## src/rtl/pipe_stage_skid.sv

```systemverilog
// Pipeline register stage with valid/ready handshake, one-entry skid buffer,
// synchronous flush and a saturating stall-cycle counter.
module pipe_stage_skid #(
   parameter int unsigned PAYLOAD_WIDTH = 147,
   parameter int unsigned CNT_WIDTH     = 16
) (
   input  logic                     clk,
   input  logic                     rst_n,
   input  logic                     in_valid,
   input  logic [PAYLOAD_WIDTH-1:0] in_data,
   output logic                     in_ready,
   output logic                     out_valid,
   output logic [PAYLOAD_WIDTH-1:0] out_data,
   input  logic                     out_ready,
   input  logic                     flush,
   input  logic                     cnt_clear,
   output logic [CNT_WIDTH-1:0]     stall_cnt
);

   localparam logic [CNT_WIDTH-1:0] CntMax = '1;
   localparam logic [CNT_WIDTH-1:0] CntOne = {{(CNT_WIDTH-1){1'b0}}, 1'b1};

   logic                     out_valid_q, out_valid_d;
   logic                     skid_valid_q, skid_valid_d;
   logic [PAYLOAD_WIDTH-1:0] main_q, main_d;
   logic [PAYLOAD_WIDTH-1:0] skid_q, skid_d;
   logic [CNT_WIDTH-1:0]     cnt_q, cnt_d;
   logic                     in_fire, out_fire, stalled;

   // in_ready comes straight from a flop: no path from out_ready.
   assign in_ready  = !skid_valid_q;
   assign out_valid = out_valid_q;
   assign out_data  = main_q;
   assign stall_cnt = cnt_q;

   assign in_fire  = in_valid && !skid_valid_q;
   assign out_fire = out_valid_q && out_ready;
   assign stalled  = out_valid_q && !out_ready;

   always_comb begin
      out_valid_d  = out_valid_q;
      skid_valid_d = skid_valid_q;
      main_d       = main_q;
      skid_d       = skid_q;
      if (flush) begin
         // Only the valid bits are cleared; data registers may keep stale values.
         out_valid_d  = 1'b0;
         skid_valid_d = 1'b0;
      end else begin
         case ({out_valid_q, skid_valid_q})
            2'b00: begin
               if (in_fire) begin
                  out_valid_d = 1'b1;
                  main_d      = in_data;
               end
            end
            2'b10: begin
               if (in_fire && out_fire) begin
                  main_d = in_data;
               end else if (in_fire) begin
                  skid_valid_d = 1'b1;
                  skid_d       = in_data;
               end else if (out_fire) begin
                  out_valid_d = 1'b0;
               end
            end
            2'b11: begin
               if (out_fire) begin
                  main_d       = skid_q;
                  skid_valid_d = 1'b0;
               end
            end
            default: begin
               out_valid_d  = out_valid_q;
               skid_valid_d = skid_valid_q;
            end
         endcase
      end
   end

   always_comb begin
      cnt_d = cnt_q;
      if (cnt_clear) begin
         cnt_d = '0;
      end else if (stalled && !flush && (cnt_q != CntMax)) begin
         cnt_d = cnt_q + CntOne;
      end
   end

   always_ff @(posedge clk or negedge rst_n) begin
      if (!rst_n) begin
         out_valid_q  <= 1'b0;
         skid_valid_q <= 1'b0;
         main_q       <= '0;
         skid_q       <= '0;
         cnt_q        <= '0;
      end else begin
         out_valid_q  <= out_valid_d;
         skid_valid_q <= skid_valid_d;
         main_q       <= main_d;
         skid_q       <= skid_d;
         cnt_q        <= cnt_d;
      end
   end

endmodule

```

## config.mk

```make
export PLATFORM = ihp-sg13g2
export DESIGN_NAME = pipe_stage_skid
export DESIGN_NICKNAME = d
export VERILOG_FILES = /design/src/rtl/pipe_stage_skid.sv
export SDC_FILE = /design/constraint.sdc
export NUM_CORES = 1
export LEC_CHECK = 0
export ABC_AREA = 1
export BUFFER_PORTS_ARGS = -buffer_cell sg13g2_buf_2
export CAP_MARGIN = 5
export CELL_PAD_IN_SITES_DETAIL_PLACEMENT = 1
export CELL_PAD_IN_SITES_GLOBAL_PLACEMENT = 1
export CORE_MARGIN = 20
export CORE_UTILIZATION = 46
export CTS_CLUSTER_SIZE = 7
export DETAILED_ROUTE_END_ITERATION = 16
export PLACE_DENSITY_LB_ADDON = 0.1
export SETUP_SLACK_MARGIN = 0.2
export SLEW_MARGIN = 20
export SYNTH_ARGS = -nofsm -noshare
export SYNTH_HDL_FRONTEND = slang
export SYNTH_SLANG_ARGS = --single-unit
export TNS_END_PERCENT = 20
```

## constraint.sdc

```tcl
create_clock -name clk -period 4.9 [get_ports clk]
set_input_delay 0.49 -clock clk [delete_from_list [all_inputs] [get_ports clk]]
set_output_delay 0.49 -clock clk [all_outputs]
set_load 0.01 [all_outputs]
```

==> metrics list, run 1 <==
- The flow ran to the end, and the final reports show no timing, DRC or antenna violations.
* Number of buffers created by CTS: 54
- Most area-hungry cell type in the Yosys netlist: sg13g2_dfrbpq_1
- In the final layout, flip-flops and latches occupy between 15000 and 20000 µm².
* Worst min-delay path endpoint: skid_q[128]$_DFFE_PN0P_
* Post_cts resized: 0
- DP Cell Count: slightly below 2k
- Type of the most critical hold path: reg2reg
* Final wirelength: between 50000 and 60000 µm
- Final number of setup-violating endpoints: 0
- Share of final-layout standard cells stronger than drive strength 1: 0.197
* Area enclosed by the die boundary: around 75000 µm²
- Static power due to leakage: around 1400 nW
- Post-synthesis average cell area: 16.0 µm²
- The worst-case IR drop observed on VDD is just under 10 mV.
- Worst Hold Path Cells: 2
* Worst R2R Start: out_valid$_DFFE_PN0P_
* Antenna Violating Nets Remaining: 0
- For the pin with the worst max-slew slack, the measured transition is 0.676 ns.
- In this run the clock root is driven by a sg13g2_buf_8.
- Critical path class: reg2reg
- Dominant synthesized flop cell: sg13g2_dfrbpq_1
* Number of vias after detailed routing: about 12k
- Measured on the finished design, the core utilization comes to 0.579.
- The worst hold path begins at skid_q[128]$_DFFE_PN0P_.
- 0 antenna diodes ended up in the layout.
- The area growth from synthesis to layout is 23.7%.
- Setup repair after global routing missed its margin: false
* Headroom to the max-slew limit: 0.731
- TritonCTS built the clock tree.
- Fin cells: around 2.0k
- Drt via density: slightly below 6
* Post-synth top cells: 312 x sg13g2_dfrbpq_1, 260 x sg13g2_nor2_1, 243 x sg13g2_a21oi_1
* Required time at the worst-slack endpoint: 5.09 ns
- Crit path max-delay family: buffers and inverters
- For this design, the slowest cell found on the critical path is sg13g2_nand3_1.
* Cells after Synth: 1573
- Number of detailed-routing iterations run before antenna repair: 4
- Traced cell by cell, the critical path runs through inv_1, nor3_1, nand3_1, buf_1, buf_1, buf_1, buf_1, buf_1, buf_1, o21ai_1.
- With fillers left out, the area of the finished cells amounts to a little over 30000 µm².
- After detailed routing, the average wire length per cell comes to around 29 µm.
- Dpl ws: 2.35 ns
- The clock passes through at most 3 buffers.
- The flow inserted 0 tap cells.
- For this run, design rule violations remaining after detail routing come to 0.
- For this run the aggregate overflow at the end of global routing stands at 0.
- Count of clock tree sinks: ~310
* Skew final: between 0.007 and 0.008 ns
* Maximum single-stage delay on the critical path: 0.43 ns
* Post-CTS Hold Buffers: 0
- Critical-path maximum fanout: 8
- Upper clock frequency limit: 443 MHz
- Of the post-synthesis cell area, the dominant cell type holds 0.607.
- Number of distinct library cells after synthesis: 17
- Number of max-capacitance violations reported: 0
* Top-Level Pins: about 320
- Initial drt markers: 478
- Clock-pin slew was measured on the worst setup and hold paths at approximately 0.020 ns.
- The number of nets in the synthesized netlist is roughly 1.7k.
- In the final layout, the multi-input gates occupy 8190 µm².
* Num rows: between 60 and 70
* Post-CTS repair timing setup buffer count: 0
- Dividing total power by cell area gives a power density of approximately 300 nW/µm².
* Final Worst Setup Slack: roughly 2.6 ns
- The tightest hold path in the finished design has a slack of 0.288 ns.
- Count of final hold-check violations: 0
- Reg2Reg Capture Point: skid_q[17]$_DFFE_PN0P_
* Global-route usage over all layers: 0.0995
- Number of I/O port buffers: 317
- The floorplan step set the die height to 274 µm.
* Critical Path Start Type: flip-flop
- After synthesis the cells add up to around 25000 µm².
- The floorplan step defined a core boundary enclosing between 50000 and 60000 µm².
* Number of warnings printed during yosys synthesis: 1
* Clock insertion delay at the later pin of the skew report: between 0.3 and 0.4 ns
- First-pass GRT wire length: roughly 89000 µm
- Combined buffer and inverter count along the critical path: 7
- The H-tree was split into 3 levels.
- Effective utilization at floorplan: 0.468
- After filler insertion, the fill cell instance count of the layout stands at about 3.5k.
* Number of flip-flops and latches in the synthesized netlist: 312
* Period utilization: 0.461
- Total power after layout: around 9.4 mW
- Shortest clock period the worst path allows after layout: approximately 2.3 ns
- Once detailed placement completed, the half-perimeter wirelength came to approximately 47000 µm.
- In this design, the critical path's most frequently occurring cell is sg13g2_buf_1.
- Number of antenna violations at the first check in global routing: 0
* Overall die width: between 200 and 300 µm
- Max-fanout violation count: 0
* Crit. End Element: flip-flop
- The worst register-to-register path has a setup slack of 2.64 ns.
- Pin count of the biggest net entering global routing: 9
* Final GP Congestion: about 0.57
- # nets final: between 2k and 2.5k
- Final-layout setup total negative slack: 0 ns
* Worst Reg-to-Reg Cells: 10
- Top-count cell post-synth: sg13g2_dfrbpq_1
* Area after DPL: roughly 29000 µm²
- Final Slew Violations: 0
* Vias in the first global route: between 10k and 15k
- Critical path data arrival time: 2.44 ns
- Sequential share of the synthesized area: 0.607
* Largest cells by area after synthesis: sg13g2_dfrbpq_1 61%, sg13g2_a21oi_1 8.8%, sg13g2_nor2_1 7.5%
worst register-to-register path, stage by stage, from the launching register on:
cell and delay (ns):
sg13g2_dfrbpq_1 0.23, sg13g2_inv_1 0.08, sg13g2_nor3_1 0.23, sg13g2_nand3_1 0.43, sg13g2_buf_1 0.24, sg13g2_buf_1 0.18, sg13g2_buf_1 0.16, sg13g2_buf_1 0.15
sg13g2_buf_1 0.16, sg13g2_buf_1 0.16, sg13g2_o21ai_1 0.11
where the power goes:
group	total (mW)	switching [mW]	internal, mW
Sequential	5.39	0.411	4.98
Clock	2.34	0.772	1.56
Combinational	1.65	0.958	0.694
layer usage:
metal   up-vias  share of wire  GRT usage  wire length (µm)
Metal1     6265              -          -                 -
Metal2     5520           0.53      0.245             31200
Metal3       95           0.45      0.161             26500
Metal4        2          0.012          0               675
Metal5        -        0.00012          0                 7
worst max-delay path by stage:
| stage | depth (start not counted) | start | endpoint | slack, ns |
|---|---|---|---|---|
| final | 10 | out_valid$_DFFE_PN0P_ | skid_q[17]$_DFFE_PN0P_ | 2.64 |
| after global routing | 10 | out_valid$_DFFE_PN0P_ | skid_q[17]$_DFFE_PN0P_ | 2.40 |
| after CTS | 10 | out_valid$_DFFE_PN0P_ | skid_q[17]$_DFFE_PN0P_ | 2.62 |
| after detailed placement | 10 | flush | skid_q[17]$_DFFE_PN0P_ | 2.35 |
| after global placement | 10 | flush | skid_q[16]$_DFFE_PN0P_ | 2.48 |
| after floorplan | 12 | stall_cnt[0]$_DFFE_PN0P_ | stall_cnt[14]$_DFFE_PN0P_ | 3.26 |
cell type report:
type | instances | area share
Inverter | 167 | 0.0292
Multi-Input combinational cell | 989 | 0.263
Timing Repair Buffer | 518 | 0.139
Sequential cell | 312 | 0.491
Clock buffer | 58 | 0.0775
sequential cells by signal, indices dropped and copies added (netlist names):
name and flops:
out_data 147, out_valid 1, skid_q 147, skid_valid_q 1, stall_cnt 16
cells by family (layout without fill, tap and decap cells):
family | count (synthesis) | in the layout | share of synthesized area
buf+inv | 272 | 743 | 0.0673
compound gates | 447 | 447 | 0.162
flops | 312 | 312 | 0.607
simple gates | 542 | 542 | 0.164
placed cells by master (no fill, tap or decap), types with 2 or more instances in the layout:
master / count
sg13g2_a21oi_1: 243
sg13g2_a221oi_1: 2
sg13g2_buf_1: 199
sg13g2_buf_16: 48
sg13g2_buf_2: 319
sg13g2_buf_8: 10
sg13g2_dfrbpq_1: 312
sg13g2_inv_1: 167
sg13g2_nand2_1: 217
sg13g2_nand2_2: 23
sg13g2_nand3_1: 17
sg13g2_nand4_1: 3
sg13g2_nor2_1: 260
sg13g2_nor3_1: 17
sg13g2_nor3_2: 3
sg13g2_o21ai_1: 202
Note: power is estimated with default switching activity, not from simulation.
==> inputs of run 2 (changes only) <==
--- a/config.mk
+++ b/config.mk
@@ -11,7 +11,7 @@
 export CELL_PAD_IN_SITES_DETAIL_PLACEMENT = 1
 export CELL_PAD_IN_SITES_GLOBAL_PLACEMENT = 1
 export CORE_MARGIN = 20
-export CORE_UTILIZATION = 46
+export CORE_UTILIZATION = 39
 export CTS_CLUSTER_SIZE = 7
 export DETAILED_ROUTE_END_ITERATION = 16
 export PLACE_DENSITY_LB_ADDON = 0.1
==> constraint.sdc (replaced) <==
create_clock -name clk -period 2 [get_ports clk]
set_input_delay 0.2 -clock clk [delete_from_list [all_inputs] [get_ports clk]]
set_output_delay 0.2 -clock clk [all_outputs]
set_load 0.01 [all_outputs]
==> run 2 against run 1 <==
  * First-iteration DRC count increased by 10%
  * Flip-flop and latch count unchanged
  * Cell count up 2.8%
  * Via count rose by 0.31%
  * Global-route usage down 1.2 points
  * Routed wire length up 1.1%
  * Total power rose by 150%
  * Die area is 15% higher
  * Clock power up 140%
==> metrics list, run 2 (synthesis results as in run 1) <==
- Result of the run: completed
* Final Util: 0.504
* Number of vias after detailed routing: approximately 12k
- Dpl ws: 0.199 ns
* Clock insertion delay at the later pin of the skew report: roughly 0.33 ns
* Critical Path Start Type: flip-flop
- # nets final: approximately 2.3k
* Area after DPL: between 20000 and 30000 µm²
- The critical path goes through nand2_2, nor3_2, nand4_1, buf_2, nor3_2, nand4_1, nor3_2, nand3_1, nand2_2, buf_4, nand3_1, nand2_2.
* DRC violation count after routing: 0
- The library cells used most frequently in the layout, excluding fill and tap cells, are 345 x sg13g2_buf_2, 309 x sg13g2_dfrbpq_1, 260 x sg13g2_nor2_1.
* Initial drt markers: around 530
* Final GP Congestion: around 0.55
- Setup repair after global routing missed its margin: true
- Required time at the worst-slack endpoint: between 2 and 2.5 ns
* Power per cell area: around 720 nW/µm²
* Actual slew at the worst max-slew pin: 0.383 ns
- At the worst endpoint, the arrival time is 1.91 ns.
- Number of tap instances: 0
- Across every metal layer, demand over resource in global routing totals 0.0876.
- The first global-routing pass estimated 89500 µm of wire.
- Overall overflow remaining after global route: 0
* Final Slew Violations: 0
* Static power due to leakage: 1980 nW
- Combined buffer and inverter count along the critical path: 2
- Setup violations remaining at the end of the flow were counted as 0.
- Share of final-layout standard cells stronger than drive strength 1: 0.216
- Clock tree synthesis found a total of about 310 sinks.
* Routed len/inst: 28.1 µm
* Effective utilization at floorplan: 0.398
* Number of I/O port buffers: around 320
- After floorplanning, the core was divided into 66 placement rows.
* Headroom to the max-slew limit: 0.847
* Pin count of the biggest net entering global routing: 9
- The number of max-fanout violations in the final report came to 0.
- Clock tree buffer depth: 3
* Overall die width: between 200 and 300 µm
- H-tree depth reported by CTS: 3
- In the routed layout, each cell is associated on average with a via count of 5.67.
* Fillers: 4283
- TritonCTS built the clock tree.
- Final wirelength: ~59000 µm
- Once routing completed, OpenROAD measured the worst setup slack at 0.297 ns.
* Crit. End Element: flip-flop
- Chip Height: between 200 and 300 µm
* DP HPWL: 47000 µm
* Number of max-capacitance violations reported: 0
- Clock Tree Root: sg13g2_buf_8
- In the finished design, the share of the clock period the worst path needs comes to 0.851.
- Relative area change from synthesis to final layout: 26.6%
- Crit path max-delay family: simple AND/OR/NAND/NOR gates
* Worst-path cell with the longest stage delay: sg13g2_dfrbpq_2
- Clock tree synthesis inserted a total of 54 buffers.
- Max IR drop VDD: between 10 and 15 mV
* Critical-path maximum fanout: 7
- In this design, the stage delay of the slowest critical-path cell is ~0.20 ns.
* Number of antenna violations at the first check in global routing: 0
* Upper clock frequency limit: between 500 and 600 MHz
* Number of detailed-routing iterations run before antenna repair: 4
- Critical path class: reg2reg
- The hold violation count in the final report came to 0.
- The floorplan step defined a die boundary enclosing around 86000 µm².
- The number of antenna diodes in the final layout is 0.
- Top-Level Pins: 318
- Core area: around 63000 µm²
* Most common cell after layout, fill and taps aside: sg13g2_buf_2
- Setup total negative slack on the finished layout was measured at 0 ns.
- Skew final: 0.00668 ns
- Clock-pin transition on the worst setup and hold timing paths: 0.03 ns
* Type of the most critical hold path: in2reg
- The number of global-route vias before repair was about 13k.
- The worst path needs approximately 1.7 ns of the cycle, external delays included.
- The finished cells cover between 30000 and 40000 µm².
- Setup slack on the worst reg-to-reg path comes out at approximately 0.30 ns.
- Once detail routing completed, the nets flagged for antenna violations numbered 0.
run 2: cell types whose count changed in the layout (fill, tap and decap cells not counted):
cell / delta
sg13g2_buf_4: +7
sg13g2_buf_8: +13
sg13g2_nand2_1: -1
sg13g2_buf_1: +11
sg13g2_nand2_2: +1
sg13g2_dfrbpq_1: -3
sg13g2_dfrbpq_2: +3
sg13g2_buf_2: +26
run 2: worst min-delay path, stage by stage:
cell,delay [ns]
sg13g2_buf_2,0.06
sg13g2_inv_1,0.04
sg13g2_o21ai_1,0.06
run 2: final timing paths:
path                                               start                        end  cells after the start
worst min-delay path                         in_data[22]     skid_q[22]$_DFFE_PN0P_                      3
worst min register to register    skid_q[99]$_DFFE_PN0P_     skid_q[99]$_DFFE_PN0P_                      2
worst max-delay path            stall_cnt[0]$_DFFE_PN0P_  stall_cnt[13]$_DFFE_PN0P_                     12
min in group asynchronous                          rst_n  stall_cnt[10]$_DFFE_PN0P_                      1
worst max register to register  stall_cnt[0]$_DFFE_PN0P_  stall_cnt[13]$_DFFE_PN0P_                     12
max in group asynchronous                          rst_n    skid_q[138]$_DFFE_PN0P_                      4
run 2: layout make-up:
| type | instances | area [µm²] | area share |
|---|---|---|---|
| sequential | 312 | 15300 | 0.480 |
| multi-input combinational | 989 | 8190 | 0.257 |
| timing repair buffer | 575 | 5060 | 0.159 |
| clock buffer | 58 | 2410 | 0.0757 |
| inverter | 167 | 909 | 0.0285 |
run 2: per-stage QoR:
step	instances	hold WS, ns	power [mW]
CTS	2089	0.0224	23.2
floorplan	1573	0.269	15.0
detailed placement	2030	0.282	17.4
finish	2101	0.0626	23.0
global route	2101	0.0121	24.1
global placement	2029	0.279	17.2
run 2: repair_timing:
| item | CTS | global route |
|---|---|---|
| setup buffers | 1 | 12 |
| cloned | 0 | 0 |
| endpoints found under the hold margin | 0 | 0 |
| endpoints found under the setup margin | 3 | 17 |
| resized for setup | 0 | 14 |
| hold buffers | 0 | 0 |
| pin swaps | 1 | 5 |
run 2: metal layers:
layer	wire length, µm	GRT usage	part of all wire
Metal2	31700	0.213	0.54
Metal3	26900	0.144	0.46
Metal4	390	0.000748	0.0066
Metal5	0	0	0
run 2: power by group:
group	switching [mW]	internal, mW
clock network	1.90	3.83
logic	2.33	1.80
registers	0.972	12.2
==> inputs of run 3 (changes only) <==
--- a/config.mk
+++ b/config.mk
@@ -6,7 +6,7 @@
 export NUM_CORES = 1
 export LEC_CHECK = 0
 export ABC_AREA = 1
-export BUFFER_PORTS_ARGS = -buffer_cell sg13g2_buf_2
+export BUFFER_PORTS_ARGS = -buffer_cell sg13g2_buf_1
 export CAP_MARGIN = 5
 export CELL_PAD_IN_SITES_DETAIL_PLACEMENT = 1
 export CELL_PAD_IN_SITES_GLOBAL_PLACEMENT = 1
==> constraint.sdc (replaced) <==
create_clock -name clk -period 2 [get_ports clk]
set_input_delay 0.2 -clock clk [delete_from_list [all_inputs] [get_ports clk]]
set_output_delay 0.2 -clock clk [all_outputs]
set_load 0.005 [all_outputs]
==> run 3 against run 2 <==
  * Cell count grew 0.48%
  * Flip-flop and latch count is the same
  * Design area decreased by 1.9%
  * Non-clock buffer count grew 10
  * Register-to-register slack got worse by 0.19 ns
  * Total power down 2.7%
  * Critical path depth grew 8
  * Worst hold slack improved by 0.0049 ns
  * Count of clock-buffer cells in the layout did not move
  * Via count grew 0.13%
  * Fmax decreased by 10%
  * Critical endpoint is now stall_cnt[8]$_DFFE_PN0P_
  * Largest cell class unchanged
==> metrics list, run 3 (synthesis results as in run 1) <==
- Relative area change from synthesis to final layout: 24.3%
- Worst R2R Start: stall_cnt[0]$_DFFE_PN0P_
- Clock tree from TritonCTS: built
* Fillers: 4412
- The worst hold path begins at in_data[22].
- The clock reaches the later pin of the worst-skew pair after between 0.3 and 0.4 ns.
- Counting stages on the worst path, the most repeated cell is sg13g2_buf_1.
- STA classifies the critical path endpoint as a flip-flop.
- Port buffering added 317 buffers.
- Most common cell after layout, fill and taps aside: sg13g2_buf_1
- Fin cells: 2111
- DP Cell Count: about 2.0k
* Skew final: a little over 0.01 ns
* Total power after layout: around 22 mW
- The critical path is of the reg2reg type.
* Worst Hold Path Cells: 3
* Overall overflow remaining after global route: 0
* Shortest clock period the worst path allows after layout: around 1.9 ns
* Chip Height: approximately 290 µm
- Dividing the detail-routed via count by the number of cells gives 5.65.
* DRC violation count after routing: 0
- The initial utilization of the core area, before any placement, comes to 0.398.
- Power per cell area: just over 700 nW/µm²
- Initial drt markers: 441
- Entering global routing, the biggest net connects 9 pins.
* Count of clock tree sinks: roughly 310
* Type of the most critical hold path: in2reg
- Static power due to leakage: approximately 2000 nW
* DP HPWL: approximately 47000 µm
- First-pass GRT wire length: 89100 µm
* CP Cell Sequence: nand2_2, nor3_2, nand4_1, buf_1, buf_1, buf_1, buf_1, buf_1, buf_1, buf_2, buf_1, buf_1, buf_1, buf_1, buf_2, nor2_2, nor2_1, nor3_2, nand2_2, nand2_2
- Vias in the first global route: 13.1k
- IR analysis of the VDD net gives a maximum drop of between 8 and 9 mV.
* Worst-path cell with the longest stage delay: sg13g2_dfrbpq_2
* Worst min-delay path endpoint: skid_q[22]$_DFFE_PN0P_
* Final number of setup-violating endpoints: 0
* Required time at the worst-slack endpoint: about 2.2 ns
- The design received a total of 0 well taps at floorplan.
* Overall die width: 294 µm
* Antenna Violating Nets Remaining: 0
- Routed len/inst: 27.9 µm
* Total area of multi-input combinational cells: slightly above 8000 µm²
- Reg2Reg Capture Point: stall_cnt[8]$_DFFE_PN0P_
- Top-Level Pins: about 320
* Setup repair after global routing missed its margin: true
- Data on the critical path arrives at its endpoint at about 2.1 ns.
- Clock tree buffer depth: 3
* Final GP Congestion: 0.552
* Register area: roughly 15000 µm²
- After clock tree synthesis, the clock-pin slew on the worst setup and hold paths is 0.03 ns.
- Number of max-capacitance violations reported: 0
* Period utilization: 0.946
- Number of detailed-routing iterations run before antenna repair: 4
- In the layout the commonest cells are 550 x sg13g2_buf_1, 309 x sg13g2_dfrbpq_1, 259 x sg13g2_nor2_1.
- Max-fanout violation count: 0
- Number of antenna violations at the first check in global routing: 0
- Buffers inserted during clock tree synthesis total 54.
- Final Worst Setup Slack: ~0.11 ns
- The floorplan step defined a die boundary enclosing approximately 86000 µm².
- Final wirelength: roughly 59000 µm
- Critical Path Start Type: flip-flop
- Worst Reg-to-Reg Cells: 20
- In this run the core area contains between 60 and 70 standard-cell rows.
- In this run, post-CTS hold repair placed 0 buffers.
- Result of the run: completed
- Setup slack of the worst register-to-register path: about 0.11 ns
* Number of vias after detailed routing: 11.9k
- 0 antenna diodes ended up in the layout.
* Headroom to the max-slew limit: 0.867
- Clock tree synthesis selected as its root buffer the cell sg13g2_buf_8.
* # nets final: between 2k and 2.5k
- Share of final-layout standard cells stronger than drive strength 1: 0.0597
- Upper clock frequency limit: 529 MHz
- For this run, the total global-route usage over all layers was measured as 0.0872.
* Count of final hold-check violations: 0
- At the pin with the least slew margin, the transition time is 0.334 ns.
- Of all nets on the critical path, the largest fanout is 4.
- Timing analysis after detailed placement gives a worst setup slack of ~0.082 ns.
- The largest single stage delay on the critical path is around 0.2 ns.
- H-tree depth reported by CTS: 3
* Core area: 63200 µm²
- Final Slew Violations: 0
==> run 3: cell types whose count changed in the layout (fill, tap and decap cells not counted), sizes merged <==
cell  before  now
buf      633  643
==> run 3: layout make-up <==
| cell class | count | area share |
|---|---|---|
| Multi-Input combinational cell | 989 | 0.262 |
| Inverter | 167 | 0.0291 |
| Sequential cell | 312 | 0.489 |
| Clock buffer | 58 | 0.0772 |
| Timing Repair Buffer | 585 | 0.142 |
==> run 3: metrics by stage <==
step	util	hold WS [ns]	setup TNS, ns	instance area (µm²)
final	0.495	0.0675	0	31300
after global routing	0.495	0.0221	-0.0123	31300
after CTS	0.492	0.0288	0	31100
after floorplan	-	0.269	0	25200
after global placement	0.452	0.279	0	28600
after detailed placement	0.452	0.284	0	28600
==> run 3: worst max path at each step <==
stage	start	endpoint	slack (ns)	cells after the start
6_report	stall_cnt[0]$_DFFE_PN0P_	stall_cnt[8]$_DFFE_PN0P_	0.11	20
5_1_grt	stall_cnt[0]$_DFFE_PN0P_	stall_cnt[1]$_DFFE_PN0P_	-0.007	13
4_1_cts	stall_cnt[0]$_DFFE_PN0P_	stall_cnt[8]$_DFFE_PN0P_	0.19	12
3_5_place_dp	stall_cnt[0]$_DFFE_PN0P_	stall_cnt[8]$_DFFE_PN0P_	0.08	11
3_3_place_gp	stall_cnt[0]$_DFFE_PN0P_	stall_cnt[14]$_DFFE_PN0P_	0.20	11
2_1_floorplan	stall_cnt[0]$_DFFE_PN0P_	stall_cnt[14]$_DFFE_PN0P_	0.38	12
==> run 3: timing repair <==
action,in CTS,in global routing
setup buffers,14,14
hold endpoints to repair,0,0
pin swaps,2,10
resized for setup,4,13
endpoints found under the setup margin,14,15
==> run 3: power breakdown <==
part           internal (mW)  total [mW]  switching (mW)
Clock                   3.83        5.74            1.91
Sequential              12.2        13.1           0.919
Combinational           1.47        3.54            2.07
Total                   17.5        22.4            4.90
==> run 3: metal layers <==
metal	routed length (µm)	part of all wire	GRT usage
Metal4	342	0.0058	0
Metal3	26700	0.45	0.144
Metal2	31800	0.54	0.212
Metal5	0	0	0
==> run 3: worst max-delay path, delay by kind of cell, from the launching register on <==
family / cells / cell delay [ns]
buffers and inverters: 12 / 0.88
AND/OR/NAND/NOR: 8 / 0.71
flip-flops: 1 / 0.20
